**config.mk**
```make
export PLATFORM = asap7
export DESIGN_NAME = sad_best_select
export DESIGN_NICKNAME = d
export VERILOG_FILES = /design/src/rtl/me_pkg.sv /design/src/rtl/sad_row_tree.sv /design/src/rtl/sad_best_select.sv
export SDC_FILE = /design/constraint.sdc
export NUM_CORES = 1
export LEC_CHECK = 0
export ABC_CLOCK_PERIOD_IN_PS = 1550
export BUFFER_PORTS_ARGS = -buffer_cell BUFx4_ASAP7_75t_R
export CAP_MARGIN = 20
export CORE_UTILIZATION = 65
export CORNER = TC
export DETAILED_ROUTE_END_ITERATION = 16
export PLACE_DENSITY_LB_ADDON = 0.08
export SETUP_SLACK_MARGIN = 30.0
export SYNTH_ARGS = -nofsm -noshare
export SYNTH_HDL_FRONTEND = slang
export SYNTH_SLANG_ARGS = --single-unit
```
**constraint.sdc**
```tcl
# times in ps, capacitances in fF
create_clock -name clk_i -period 1550 [get_ports clk_i]
set_input_delay 310 -clock clk_i [delete_from_list [all_inputs] [get_ports clk_i]]
set_output_delay 310 -clock clk_i [all_outputs]
set_load 3 [all_outputs]
```
**src/rtl/me_pkg.sv**
```systemverilog
// me_pkg: shared motion-estimation types and width helpers.
// Used by sad_row_tree and sad_best_select.
package me_pkg;

    localparam int PIXEL_WIDTH = 8;

    // Width that holds the sum of row_pixels*block_rows absolute pixel differences
    function automatic int sad_width(input int pixel_width, input int row_pixels,
                                     input int block_rows);
        return pixel_width + $clog2(row_pixels * block_rows);
    endfunction

    // Width of a counter/index covering 0..count-1 (at least one bit)
    function automatic int idx_width(input int count);
        return (count > 1) ? $clog2(count) : 1;
    endfunction

    typedef enum logic [1:0] {
        IDLE  = 2'd0,
        RUN   = 2'd1,
        DRAIN = 2'd2
    } state_e;

    // Position flags that travel alongside each row through the pipeline
    typedef struct packed {
        logic first;
        logic last;
        logic search_last;
    } row_tag_t;

endpackage

```
**src/rtl/sad_row_tree.sv**
```systemverilog
// sad_row_tree: two-stage row SAD. Stage 1 registers the per-pixel absolute
// differences, stage 2 registers their sum. flush_i drops the row in flight
// in stage 1 so it never reaches the output.
module sad_row_tree #(
    parameter int  PIXEL_WIDTH = me_pkg::PIXEL_WIDTH,
    parameter int  ROW_PIXELS  = 16,
    localparam int ROW_W       = ROW_PIXELS * PIXEL_WIDTH,
    localparam int SUM_W       = me_pkg::sad_width(PIXEL_WIDTH, ROW_PIXELS, 1)
) (
    input  logic             clk_i,
    input  logic             rst_ni,
    input  logic             flush_i,
    input  logic             valid_i,
    input  logic [ROW_W-1:0] ref_row_i,
    input  logic [ROW_W-1:0] cur_row_i,
    output logic [SUM_W-1:0] sum_o,
    output logic             sum_valid_o
);
    import me_pkg::*;

    logic [PIXEL_WIDTH-1:0] diff_d [ROW_PIXELS];
    logic [PIXEL_WIDTH-1:0] diff_q [ROW_PIXELS];
    logic                   diff_valid_q;
    logic [SUM_W-1:0]       sum_d;
    logic [SUM_W-1:0]       sum_q;
    logic                   sum_valid_q;

    // Absolute difference of each pixel pair (larger minus smaller, never wraps)
    always_comb begin
        for (int p = 0; p < ROW_PIXELS; p++) begin
            diff_d[p] = (ref_row_i[p*PIXEL_WIDTH +: PIXEL_WIDTH] > cur_row_i[p*PIXEL_WIDTH +: PIXEL_WIDTH])
                      ? ref_row_i[p*PIXEL_WIDTH +: PIXEL_WIDTH] - cur_row_i[p*PIXEL_WIDTH +: PIXEL_WIDTH]
                      : cur_row_i[p*PIXEL_WIDTH +: PIXEL_WIDTH] - ref_row_i[p*PIXEL_WIDTH +: PIXEL_WIDTH];
        end
    end

    // Stage 1: capture the differences of an accepted row
    always_ff @(posedge clk_i or negedge rst_ni) begin
        if (!rst_ni) begin
            diff_valid_q <= 1'b0;
            diff_q       <= '{default: '0};
        end else begin
            diff_valid_q <= valid_i;
            if (valid_i) diff_q <= diff_d;
        end
    end

    // Adder tree over the registered differences, widened so it cannot overflow
    always_comb begin
        sum_d = '0;
        for (int p = 0; p < ROW_PIXELS; p++) sum_d = sum_d + SUM_W'(diff_q[p]);
    end

    // Stage 2: register the row sum; a flush discards the stage-1 row
    always_ff @(posedge clk_i or negedge rst_ni) begin
        if (!rst_ni) begin
            sum_valid_q <= 1'b0;
            sum_q       <= '0;
        end else begin
            sum_valid_q <= diff_valid_q & ~flush_i;
            if (diff_valid_q) sum_q <= sum_d;
        end
    end

    assign sum_o       = sum_q;
    assign sum_valid_o = sum_valid_q;

endmodule

```
**src/rtl/sad_best_select.sv**
```systemverilog
// sad_best_select: accumulates row SADs per candidate block and keeps the
// lowest one over a search, reporting it with a done pulse.
// Optional macro SAD_CAND_OUT_EN adds per-candidate SAD outputs.
module sad_best_select #(
    parameter int  PIXEL_WIDTH = me_pkg::PIXEL_WIDTH,
    parameter int  ROW_PIXELS  = 16,
    parameter int  BLOCK_ROWS  = 16,
    parameter int  NUM_CAND    = 49,
    localparam int ROW_W       = ROW_PIXELS * PIXEL_WIDTH,
    localparam int SAD_W       = me_pkg::sad_width(PIXEL_WIDTH, ROW_PIXELS, BLOCK_ROWS),
    localparam int IDX_W       = me_pkg::idx_width(NUM_CAND)
) (
    input  logic             clk_i,
    input  logic             rst_ni,
    input  logic             start_i,
    input  logic             row_valid_i,
    input  logic [ROW_W-1:0] ref_row_i,
    input  logic [ROW_W-1:0] cur_row_i,
    output logic             busy_o,
    output logic             done_o,
    output logic [SAD_W-1:0] sad_o,
    output logic [IDX_W-1:0] best_idx_o
`ifdef SAD_CAND_OUT_EN
    ,
    output logic [SAD_W-1:0] cand_sad_o,
    output logic             cand_valid_o
`endif
);
    import me_pkg::*;

    localparam int SUM_W     = sad_width(PIXEL_WIDTH, ROW_PIXELS, 1);
    localparam int ROW_CNT_W = idx_width(BLOCK_ROWS);
    localparam logic [ROW_CNT_W-1:0] LAST_ROW  = ROW_CNT_W'(BLOCK_ROWS - 1);
    localparam logic [IDX_W-1:0]     LAST_CAND = IDX_W'(NUM_CAND - 1);

    state_e               state_q, state_d;
    logic                 accept;
    logic [ROW_CNT_W-1:0] row_cnt_q, row_cur;
    logic [IDX_W-1:0]     cand_cnt_q, cand_cur;
    row_tag_t             tag_in, tag_s1_q, tag_s2_q;
    logic [SUM_W-1:0]     row_sum;
    logic                 row_sum_valid;
    logic [SAD_W-1:0]     acc_q;
    logic                 acc_valid_q, acc_last_q, acc_search_last_q;
    logic                 cand_final, new_best;
    logic [SAD_W-1:0]     best_sad_q, sad_q;
    logic [IDX_W-1:0]     best_idx_q, cmp_cand_q, best_idx_out_q;
    logic                 done_q;

    // Row acceptance and the position of the row being accepted; a start
    // restarts the position at row 0 of candidate 0
    always_comb begin
        accept             = row_valid_i & (start_i | (state_q == RUN));
        row_cur            = start_i ? '0 : row_cnt_q;
        cand_cur           = start_i ? '0 : cand_cnt_q;
        tag_in.first       = (row_cur == '0);
        tag_in.last        = (row_cur == LAST_ROW);
        tag_in.search_last = (row_cur == LAST_ROW) & (cand_cur == LAST_CAND);
    end

    // Row/candidate counters advance only on accepted rows
    always_ff @(posedge clk_i or negedge rst_ni) begin
        if (!rst_ni) begin
            row_cnt_q  <= '0;
            cand_cnt_q <= '0;
        end else begin
            if (start_i) begin
                row_cnt_q  <= '0;
                cand_cnt_q <= '0;
            end
            if (accept) begin
                if (row_cur == LAST_ROW) begin
                    row_cnt_q  <= '0;
                    cand_cnt_q <= cand_cur + 1'b1;
                end else begin
                    row_cnt_q  <= row_cur + 1'b1;
                end
            end
        end
    end

    // Position flags follow the row through the two tree stages
    always_ff @(posedge clk_i or negedge rst_ni) begin
        if (!rst_ni) begin
            tag_s1_q <= '0;
            tag_s2_q <= '0;
        end else begin
            tag_s1_q <= tag_in;
            tag_s2_q <= tag_s1_q;
        end
    end

    sad_row_tree #(
        .PIXEL_WIDTH (PIXEL_WIDTH),
        .ROW_PIXELS  (ROW_PIXELS)
    ) u_row_tree (
        .clk_i       (clk_i),
        .rst_ni      (rst_ni),
        .flush_i     (start_i),
        .valid_i     (accept),
        .ref_row_i   (ref_row_i),
        .cur_row_i   (cur_row_i),
        .sum_o       (row_sum),
        .sum_valid_o (row_sum_valid)
    );

    // Block accumulator: reloads on a candidate's first row so it never overflows
    always_ff @(posedge clk_i or negedge rst_ni) begin
        if (!rst_ni) begin
            acc_q             <= '0;
            acc_valid_q       <= 1'b0;
            acc_last_q        <= 1'b0;
            acc_search_last_q <= 1'b0;
        end else if (start_i) begin
            acc_q             <= '0;
            acc_valid_q       <= 1'b0;
            acc_last_q        <= 1'b0;
            acc_search_last_q <= 1'b0;
        end else begin
            acc_valid_q       <= row_sum_valid;
            acc_last_q        <= tag_s2_q.last;
            acc_search_last_q <= tag_s2_q.search_last;
            if (row_sum_valid) begin
                acc_q <= tag_s2_q.first ? SAD_W'(row_sum) : acc_q + SAD_W'(row_sum);
            end
        end
    end

    assign cand_final = acc_valid_q & acc_last_q;
    assign new_best   = (acc_q < best_sad_q);

    // Best compare: strictly-less keeps the lowest index on ties; the final
    // candidate publishes the result and raises done
    always_ff @(posedge clk_i or negedge rst_ni) begin
        if (!rst_ni) begin
            best_sad_q     <= '1;
            best_idx_q     <= '0;
            cmp_cand_q     <= '0;
            done_q         <= 1'b0;
            sad_q          <= '0;
            best_idx_out_q <= '0;
        end else if (start_i) begin
            best_sad_q <= '1;
            best_idx_q <= '0;
            cmp_cand_q <= '0;
            done_q     <= 1'b0;
        end else begin
            done_q <= cand_final & acc_search_last_q;
            if (cand_final) begin
                cmp_cand_q <= cmp_cand_q + 1'b1;
                if (new_best) begin
                    best_sad_q <= acc_q;
                    best_idx_q <= cmp_cand_q;
                end
                if (acc_search_last_q) begin
                    sad_q          <= new_best ? acc_q : best_sad_q;
                    best_idx_out_q <= new_best ? cmp_cand_q : best_idx_q;
                end
            end
        end
    end

`ifdef SAD_CAND_OUT_EN
    logic [SAD_W-1:0] cand_sad_q;
    logic             cand_valid_q;

    // Per-candidate SAD pulse, emitted alongside that candidate's compare
    always_ff @(posedge clk_i or negedge rst_ni) begin
        if (!rst_ni) begin
            cand_sad_q   <= '0;
            cand_valid_q <= 1'b0;
        end else if (start_i) begin
            cand_valid_q <= 1'b0;
        end else begin
            cand_valid_q <= cand_final;
            if (cand_final) cand_sad_q <= acc_q;
        end
    end

    assign cand_sad_o   = cand_sad_q;
    assign cand_valid_o = cand_valid_q;
`else
    // Per-candidate outputs are not built in this configuration
`endif

    // State register
    always_ff @(posedge clk_i or negedge rst_ni) begin
        if (!rst_ni) state_q <= IDLE;
        else         state_q <= state_d;
    end

    // Next state: start always (re)enters RUN; DRAIN ends with the done pulse
    always_comb begin
        state_d = state_q;
        if (start_i) begin
            state_d = (accept && tag_in.search_last) ? DRAIN : RUN;
        end else begin
            case (state_q)
                RUN:     if (accept && tag_in.search_last) state_d = DRAIN;
                DRAIN:   if (done_q) state_d = IDLE;
                default: state_d = state_q;
            endcase
        end
    end

    assign busy_o     = (state_q != IDLE);
    assign done_o     = done_q;
    assign sad_o      = sad_q;
    assign best_idx_o = best_idx_out_q;

endmodule

```
; ---- Word-level counts from Yosys, hierarchy flattened
; Cells that the tools add are included.
[totals]
reg_bits = 230
word_cells = 169
[op_classes]
n_lt_le_gt_ge = 17
n_reduce_logical = 8
n_bitwise = 7
n_mux = 42
n_eq_ne = 6
add_sub_neg = 51
[op_table]
columns = operator, count
row1 = $sub A8 B8 Y8, 32
row2 = $add A12 B8 Y12, 14
row3 = $gt A8 B8 Y1, 16
row4 = $mux W8, 16
row5 = $mux W16, 6
row6 = $mux W6, 8
row7 = $add A16 B12 Y16, 1
row8 = $lt A16 B16 Y1, 1
row9 = $add A6 B1 Y6 const B, 2
row10 = $mux W4, 3
row11 = $add A8 B8 Y9, 1
row12 = $mux W2, 4
row13 = $eq A6 B6 Y1 const B, 1
row14 = $reduce_and A3 Y1, 2
row15 = $reduce_bool A2 Y1, 3
row16 = $and A1 B1 Y1, 5
row17 = $add A4 B1 Y4 const B, 1
row18 = $eq A4 B4 Y1 const B, 1
row19 = $logic_not A4 Y1, 1
row20 = $mux W1, 4
row21 = $pmux W2 S2, 1
row22 = $ne A3 B2 Y1 const B, 1
row23 = $ne A3 B3 Y1 const B, 1
row24 = $reduce_bool A3 Y1, 1
row25 = 5 further kinds, 5

; ---- Longest topological paths before layout
; Gate-level depths: netlist (run 1).
[logic_depth]
depth_word = 15
depth_mapped = 27

; ---- Cells and area by module
; Synthesis (run 1) repeated with hierarchy kept, for this count alone.
[unflattened]
hier_cells = 3226
hier_area_um2 = 401.956
[by_module_without_submodules]
columns = mod, seq_area_each_um2, area_each_um2, instances, cells_each
row1 = sad_row_tree, 53.829, 321.081, 1, 2664
row2 = sad_best_select, 33.359, 80.875, 1, 562

; ---- Worst setup path after synthesis (run 1)
; OpenSTA, ideal clock, no wires.
[synth_path]
kind = register to register
from = register u_row_tree.diff_q[112] (netlist name)
to = register u_row_tree.sum_q[11] (netlist: u_row_tree.sum_o[11])
required_ps = 1522.5
setup_ps = 27.5
period_less_slack_ps = 954.1
arrival_ps = 926.6
path_stages_with_launch = 28
path_slack_ps = 595.9
cell_sequence = DFFASRHQNx1 OR2x2 BUFx2 FAx1 XNOR2x2 XNOR2x2 FAx1 FAx1 FAx1 INVx1 FAx1 INVx1 FAx1 INVx1 FAx1 INVx1 AND3x1 FAx1 INVx1 FAx1 MAJx2 MAJx2 MAJx2 MAJx2 OR2x2 AO21x1 AO21x1 AOI22x1
[synth_between]
elab_chain_len = 15
[synth_lines]
columns = item, line
row1 = "start, declared", sad_row_tree.sv:22  ; logic [PIXEL_WIDTH-1:0] diff_q [ROW_PIXELS];
row2 = "start signal, assigned", sad_row_tree.sv:44  ; if (valid_i) diff_q <= diff_d;
row3 = $add A8 B8 Y9, sad_row_tree.sv:51  ; for (int p = 0; p < ROW_PIXELS; p++) sum_d = sum_d + SUM_W'(diff_q[p]);
row4 = $add A12 B8 Y12 (14 in series), sad_row_tree.sv:51
row5 = "end signal, assigned", sad_row_tree.sv:61  ; if (diff_valid_q) sum_q <= sum_d;
row6 = "end, declared", sad_row_tree.sv:25  ; logic [SUM_W-1:0] sum_q;
; No other way between the ends.
; A chain may end at the register's enable or synchronous reset.

; ---- Final worst setup path (run 1)
; Ends and elaborated chain as after synthesis.

==> results.txt, run 1 <==
Clock transition at path regs -> 18 ps
Yosys top cell area share -> 24.0%
outcome -> complete, no violations
insertion delay to the later sink of the worst-skew pair -> 84 ps
Synth area leaders -> DFFASRHQNx1 24%, MAJx2 6.9%, XNOR2x2 6.3%, FAx1 6.0%, INVx1 5.4%
final wirelength -> 7530 um
relative slew slack -> 15.9%
Critical Path AT -> 1057 ps
Iter 0 DRT Violations -> 600
Initial Util -> 65.6%
area leader, netlist -> DFFASRHQNx1
cells on worst reg2reg path -> 26
mean post-synth cell area -> 0.128 sq um
vias after detailed routing -> 27,000
Worst Hold Class -> flop to flop
Final Wtd Congestion -> 0.605
Crit Path Max Fanout -> 4
H-tree levels -> 1
vias in the first global route -> 25,100
global route overflow -> 0
I/O Buffers -> 283
max cap viols -> 0
setup_tns -> 0 ps
n_diodes -> 0
I/O pin count -> 284
fin nets -> 3,641
Setup Fix Bufs, Post-CTS -> 0
RSZ-0062 raised after global routing -> no
drt pass-1 iters -> 4
full die area -> 658 sq um
Synth warnings -> 1
vias per cell -> 7.82
async set or reset register ratio after synthesis -> 100%
slowest stage delay, CP -> 84 ps
proportion of layout cells with a drive suffix above 1 -> 37.2%
WP depth -> 26
critical path endpoint category -> flop
#FFs+latches synth -> 230
Buf/Inv on CP -> 5
wl on M2 -> 2530 um
width of the die -> 25.7 um
Worst-Margin Slew -> 269 ps
Netlist cell types -> 49
Cells after Synth -> 2,840
first-pass GRT wire length -> 12,200 um
WL M4 -> 773 um
Crit Path Class -> flop to flop
crit-path leading delay family -> adder cells
fill count -> 2,803
Worst Setup EP -> u_row_tree.sum_o[11]
pin count of the biggest net entering global routing -> 117
Final setup viols -> 0
wire per inst -> 2.18 um
Fmax -> 997 MHz
Pins Over Slew Limit -> 0
Top cell by count, worst path -> FAx1
most frequent cells in the layout -> 447 x INVx1, 282 x BUFx4, 230 x DFFASRHQNx1, 230 x TIEHIx1, 194 x AO21x1
Die Y -> 25.7 um
HPWL Detailed -> 6170 um
Final period util -> 64.7%
CTS Hold Bufs -> 0
CP required -> 1605 ps
commonest non-fill, non-tap cell in the layout -> INVx1
# resized after CTS -> 0
Critical Path Start -> u_row_tree.diff_q[112]
clk root buf -> BUFx8
flop2flop setup slack -> 547 ps
M3 WL -> 3970 um
Fin Clk Skew -> 8.43 ps
GRT Util Overall -> 13.5%
area delta synth->final -> 11.8%
Post-Syn Area -> 364 sq um
slowest CP cell -> FAx1
Num Clock Sinks -> 230
FP Rows -> 87
hold depth -> 1
antenna viol nets, final -> 0
min cycle time layout -> 1003 ps
Num CTS Buffers -> 15
Longest Clk Path Bufs -> 3
Most used DFF post-synth -> DFFASRHQNx1
Fin. Hold Viols -> 0
register area share after synthesis -> 24.0%
startpoint types -> flop
CTS tree -> built
r2r endpoint -> u_row_tree.sum_o[11]
# DRC -> 0
Core ar. -> 554 sq um
Reg-to-Reg Start -> u_row_tree.diff_q[112]
## worst reg2reg max path, stage delays in order (launching register included)
cell	delay, ps
DFFASRHQNx1	71
OR2x2	36
FAx1	35
XNOR2x2	45
XNOR2x2	31
FAx1	66
FAx1	84
FAx1	62
INVx1	23
FAx1	44
INVx1	18
FAx1	42
INVx1	21
FAx1	43
INVx1	21
AND3x1	34
FAx1	28
INVx1	21
FAx1	30
MAJx2	39
MAJx2	32
MAJx2	30
MAJx2	34
OR2x2	26
AO21x1	20
AO21x1	23
AOI22x1	15
## metrics by stage
| step | hold WS, ps | util (%) | cell area, sq um | instances | setup WS, ps |
|---|---|---|---|---|---|
| 2_1_floorplan | 46.6 | - | 374 | 3069 | 596 |
| 6_report | 42.0 | 73.4 | 407 | 3455 | 547 |
| 4_1_cts | 42.1 | 73.3 | 406 | 3453 | 548 |
| 3_5_place_dp | 47.8 | 72.3 | 401 | 3429 | 557 |
| 3_3_place_gp | 47.5 | 72.3 | 401 | 3429 | 577 |
| 5_1_grt | 45.3 | 73.4 | 407 | 3455 | 509 |
## synth_stat cells, types with 21 or more instances
| library cell | count |
|---|---|
| BUFx2 | 96 |
| XOR2x2 | 101 |
| NOR2x1 | 107 |
| NAND2x1 | 188 |
| OR2x2 | 45 |
| MAJx2 | 191 |
| OAI21x1 | 41 |
| AOI21x1 | 38 |
| AOI211x1 | 52 |
| NAND3x1 | 22 |
| INVx1 | 448 |
| AND2x2 | 172 |
| XNOR2x2 | 142 |
| OA211x2 | 66 |
| AOI22x1 | 26 |
| AND4x1 | 27 |
| AND3x1 | 142 |
| OA31x2 | 21 |
| OR3x1 | 66 |
| DFFASRHQNx1 | 230 |
| AO21x1 | 194 |
| FAx1 | 107 |
| OA21x2 | 110 |
| AO31x2 | 24 |
| AO221x1 | 32 |
## state kept, by name, summed over array words and instances, names as in the netlist
| register | flops |
|---|---|
| u_row_tree.diff_q | 128 |
| acc_q | 16 |
| best_sad_q | 16 |
| sad_o | 16 |
| u_row_tree.sum_o | 12 |
| best_idx_o | 6 |
| best_idx_q | 6 |
| cand_cnt_q | 6 |
| cmp_cand_q | 6 |
| row_cnt_q | 4 |
| tag_s1_q | 3 |
| tag_s2_q | 3 |
| state_q | 2 |
| acc_last_q | 1 |
| acc_search_last_q | 1 |
| acc_valid_q | 1 |
| done_o | 1 |
| u_row_tree.diff_valid_q | 1 |
| u_row_tree.sum_valid_o | 1 |
## cells by family (layout without fill, tap and decap cells)
| family | after synthesis | after routing | synth area share [%] |
|---|---|---|---|
| compound gates | 698 | 698 | 24.1 |
| simple gates | 812 | 812 | 20.5 |
| other cells | 1 | 230 | 0.0120 |
| flops | 230 | 230 | 24.0 |
| xor+xnor | 246 | 246 | 10.9 |
| buf+inv | 553 | 765 | 7.57 |
| fa+ha+maj | 300 | 300 | 13.0 |
## worst min-delay path by stage
stage,to,start
floorplan,tag_s2_q[0],tag_s1_q[0]
global placement,tag_s2_q[1],tag_s1_q[1]
detailed placement,tag_s2_q[0],tag_s1_q[0]
CTS,tag_s2_q[1],tag_s1_q[1]
global route,tag_s2_q[1],tag_s1_q[1]
finish,tag_s2_q[1],tag_s1_q[1]
## routing by layer
metal	global-route usage, %	part of all wire [%]
M3	29.6	53
M5	2.85	3.4
M4	2.17	10
M2	30.7	34
M6	0	0
M7	0	0
## cell type report
type / instances / area, sq um / area share, %
Multi-Input combinational cell: 2056 / 249 / 61.2
Sequential cell: 230 / 87.2 / 21.4
Timing Repair Buffer: 293 / 30.3 / 7.44
Inverter: 448 / 19.6 / 4.83
Tie cell: 230 / 10.1 / 2.47
Tap cell: 174 / 5.07 / 1.25
Clock buffer: 17 / 4.72 / 1.16
Clock inverter: 7 / 0.860 / 0.211
Power of run 1 is not shown: default switching activity piles up to over one toggle a cycle in this logic, so the estimate is an artifact.
==> run 2, diff against run 1 <==
Settings changed: ABC_CLOCK_PERIOD_IN_PS 1550 to 1033, CORE_UTILIZATION 65 to 61.
Clock period 1550 ps to 1033 ps, I/O delays scaled along.
==> run 2 against run 1 <==
The flow now finishes with violations (slew limit). Critical path depth shrank 2. Wire length increased by 2.5%. Final cell count up 0.55%. Hold slack got worse by 0.18 ps. Critical path type unchanged. Worst setup slack lost 490 ps. Core utilization is 4.4 points lower. Critical endpoint is now u_row_tree.sum_o[10].
==> results.txt, run 2 (synthesis gave the netlist of run 1 again) <==
outcome -> finished, violations left
failing checks -> slew limit
Cells after DPL -> 3,437
Final period util -> 94.1%
Fin. Hold Viols -> 0
pin count of the biggest net entering global routing -> 119
final instance area -> 408 sq um
vias per cell -> 7.79
min cycle time layout -> 972 ps
Setup WS post-layout -> 60.9 ps
Final setup viols -> 0
fin cells -> 3,474
Fin Clk Skew -> 10.0 ps
Final Wtd Congestion -> 0.613
Critical Path AT -> 1038 ps
Largest register FFs -> 128
# DRC -> 0
max cap viols -> 0
Worst-Margin Slew -> 399 ps
CP required -> 1099 ps
antenna viol nets, final -> 0
M3 WL -> 3890 um
Reg with most FFs -> u_row_tree.diff_q
Pins Over Slew Limit -> 118
Iter 0 DRT Violations -> 643
wire per inst -> 2.22 um
critical path endpoint category -> flop
Critical Path Start -> u_row_tree.diff_q[120]
Core ar. -> 592 sq um
most frequent cells in the layout -> 447 x INVx1, 282 x BUFx4, 230 x DFFASRHQNx1, 230 x TIEHIx1, 194 x AO21x1
clk root buf -> BUFx8
WL M4 -> 860 um
Placed Area -> 401 sq um
Crit Path Max Fanout -> 5
setup_tns -> 0 ps
Hold Startpoint -> tag_s1_q[1]
Worst Hold Class -> flop to flop
Die Y -> 26.4 um
Fmax -> 1030 MHz
FP Rows -> 90
H-tree levels -> 1
vias after detailed routing -> 27,100
slowest stage delay, CP -> 98 ps
global route overflow -> 0
final wirelength -> 7720 um
full die area -> 698 sq um
highest routed layer -> M6
Num Clock Sinks -> 230
width of the die -> 26.4 um
Initial Util -> 61.5%
Top cell by count, worst path -> MAJx2
CTS Hold Bufs -> 0
CTS tree -> built
first-pass GRT wire length -> 12,400 um
Reg-to-Reg Start -> u_row_tree.diff_q[120]
worst-path cell chain -> OR2x2, MAJx2, MAJx2, MAJx2, MAJx2, MAJx2, MAJx2, XNOR2x2, FAx1, INVx1, FAx1, FAx1, BUFx3, XNOR2x2, FAx1, INVx1, FAx1, INVx1, FAx1, MAJx2, OR4x1, AND2x2, XNOR2x2, AO21x1
vias in the first global route -> 25,400
I/O pin count -> 284
fin nets -> 3,653
Crit Path Class -> flop to flop
area delta synth->final -> 12.2%
drt pass-1 iters -> 4
n_diodes -> 0
GRT Util Overall -> 13.1%
startpoint types -> flop
wl on M2 -> 2700 um
RSZ-0062 raised after global routing -> yes
I/O Buffers -> 283
Num CTS Buffers -> 15
insertion delay to the later sink of the worst-skew pair -> 88 ps
Clock transition at path regs -> 18 ps
Buf/Inv on CP -> 4
crit-path leading delay family -> adder cells
DP Worst Slack -> 41.4 ps
slowest CP cell -> FAx1
HPWL Detailed -> 6340 um
proportion of layout cells with a drive suffix above 1 -> 37.5%
Longest Clk Path Bufs -> 3
relative slew slack -> -24.8%
commonest non-fill, non-tap cell in the layout -> INVx1
-- run 2: stage by stage --
step | utilization [%] | hold WS [ps]
2_1_floorplan | - | 46.6
4_1_cts | 68.8 | 42.1
3_5_place_dp | 67.8 | 47.2
5_1_grt | 69.0 | 41.6
3_3_place_gp | 67.8 | 47.0
6_report | 69.0 | 41.8
-- run 2: what timing repair did --
item,4_1_cts,5_1_grt
gates resized for setup,0,2
setup buffers,0,11
setup endpoints to repair,0,2
-- run 2: metal layers --
metal / GRT usage [%] / vias to the layer above
M7: 0 / -
M6: 0.0444 / 0
M5: 2.82 / 6
M4: 2.74 / 215
M3: 27.4 / 1707
M2: 30.9 / 15100
M1: - / 10100
-- run 2: worst paths after layout --
check                                         to  slack [ps]  cells after the start
max in group asynchronous  u_row_tree.diff_q[39]         597                      2
min in group asynchronous              sad_o[10]         118                      1
setup / recovery            u_row_tree.sum_o[10]          61                     24
setup reg to reg            u_row_tree.sum_o[10]          61                     24
hold reg to reg                      tag_s2_q[1]          42                      1
hold / removal                       tag_s2_q[1]          42                      1
-- run 2: cell type report --
type,instances,area (sq um)
clock buffer,22,5.19
timing repair buffer,305,31.1
tie,230,10.1
clock inverter,3,0.612
multi-input combinational,2056,249
sequential,230,87.2
inverter,448,19.6
fill,3175,184
tap,180,5.25
Power of run 2 is left out for the same reason.
==> run 3, diff against run 2 <==
Settings changed: RECOVER_POWER set to 50.
==> run 3 against run 2 <==
The run ends with capacitance limit, slew limit unresolved. Critical endpoint unchanged. Wire length hardly changed. Cell area hardly changed. Critical path type unchanged. Register-to-register slack hardly changed.
==> results.txt, run 3 (synthesis gave the netlist of run 1 again) <==
I/O pin count -> 284
Critical Path AT -> 1038 ps
CP required -> 1099 ps
Pins Over Slew Limit -> 233
vias in the first global route -> 25,400
most frequent cells in the layout -> 447 x INVx1, 281 x BUFx4, 230 x DFFASRHQNx1, 230 x TIEHIx1, 194 x AO21x1
commonest non-fill, non-tap cell in the layout -> INVx1
Crit Path Class -> flop to flop
slowest stage delay, CP -> 98 ps
FP Rows -> 90
Num Clock Sinks -> 230
vias per cell -> 7.81
pin count of the biggest net entering global routing -> 119
Final Wtd Congestion -> 0.613
Fin. Hold Viols -> 0
Final period util -> 94.1%
final wirelength -> 7730 um
width of the die -> 26.4 um
H-tree levels -> 1
drt pass-1 iters -> 4
slowest CP cell -> FAx1
insertion delay to the later sink of the worst-skew pair -> 88 ps
critical path endpoint category -> flop
full die area -> 698 sq um
proportion of layout cells with a drive suffix above 1 -> 37.5%
crit-path leading delay family -> adder cells
clk root buf -> BUFx8
Largest register FFs -> 128
CTS tree -> built
final hold slack -> 41.2 ps
Initial Util -> 61.5%
fill count -> 3,181
antenna viol nets, final -> 0
Clock transition at path regs -> 18 ps
Fmax -> 1030 MHz
relative slew slack -> -103%
Crit Path Max Fanout -> 5
Die Y -> 26.4 um
outcome -> finished, violations left
Fin Clk Skew -> 10.1 ps
wl on M2 -> 2710 um
Final setup viols -> 0
failing checks -> capacitance limit, slew limit
CTS Hold Bufs -> 0
Worst-Margin Slew -> 651 ps
min cycle time layout -> 973 ps
Buf/Inv on CP -> 4
# DRC -> 0
wire per inst -> 2.22 um
worst-path cell chain -> OR2x2, MAJx2, MAJx2, MAJx2, MAJx2, MAJx2, MAJx2, XNOR2x2, FAx1, INVx1, FAx1, FAx1, BUFx3, XNOR2x2, FAx1, INVx1, FAx1, INVx1, FAx1, MAJx2, OR4x1, AND2x2, XNOR2x2, AO21x1
Worst Hold Class -> flop to flop
HPWL Detailed -> 6340 um
vias after detailed routing -> 27,100
fin nets -> 3,653
WL M4 -> 853 um
Num CTS Buffers -> 15
global route overflow -> 0
M3 WL -> 3890 um
Reg with most FFs -> u_row_tree.diff_q
area delta synth->final -> 12.1%
fin cells -> 3,474
RSZ-0062 raised after global routing -> yes
I/O Buffers -> 283
GRT Util Overall -> 13.1%
Core ar. -> 592 sq um
setup_tns -> 0 ps
Top cell by count, worst path -> MAJx2
Cells after DPL -> 3,437
startpoint types -> flop
Longest Clk Path Bufs -> 3
n_diodes -> 0
max cap viols -> 2
Iter 0 DRT Violations -> 729
first-pass GRT wire length -> 12,400 um
## run 3: area by class of cell
cell class	instances	area [sq um]	share of cell area (%)
multi-input combinational	2056	249	61.1
sequential	230	87.2	21.4
timing repair buffer	305	30.9	7.57
inverter	448	19.6	4.81
tie	230	10.1	2.47
tap	180	5.25	1.29
clock buffer	22	5.19	1.27
clock inverter	3	0.612	0.150
## run 3: worst paths after layout
check	slack, ps	to	cells after the start	from
worst max-delay path	60	u_row_tree.sum_o[10]	24	u_row_tree.diff_q[120]
worst min-delay path	41	tag_s2_q[1]	1	tag_s1_q[1]
worst max register to register	60	u_row_tree.sum_o[10]	24	u_row_tree.diff_q[120]
worst min register to register	41	tag_s2_q[1]	1	tag_s1_q[1]
max in group asynchronous	412	best_sad_q[6]	2	rst_ni
min in group asynchronous	201	sad_o[10]	1	rst_ni
## run 3: per-stage QoR
stage	utilization, %	worst slack [ps]	instance area (sq um)
finish	68.9	60.5	408
global route	68.9	19.6	408
CTS	68.8	33.9	407
detailed placement	67.8	41.4	401
global placement	67.8	55.8	401
floorplan	-	78.9	374
## run 3: layer usage
| layer | GRT usage [%] | share of wire (%) | vias up |
|---|---|---|---|
| M5 | 2.82 | 3.5 | 6 |
| M7 | 0 | 0 | - |
| M2 | 30.9 | 35 | 15100 |
| M4 | 2.74 | 11 | 215 |
| M3 | 27.4 | 50 | 1714 |
| M1 | - | - | 10100 |
| M6 | 0.0444 | 0.026 | 0 |
## run 3: timing repair
action,4_1_cts,5_1_grt
endpoints found under the hold margin,0,0
setup buffers,0,11
endpoints found under the setup margin,0,2
resized for setup,0,2
Power of run 3 is left out for the same reason.
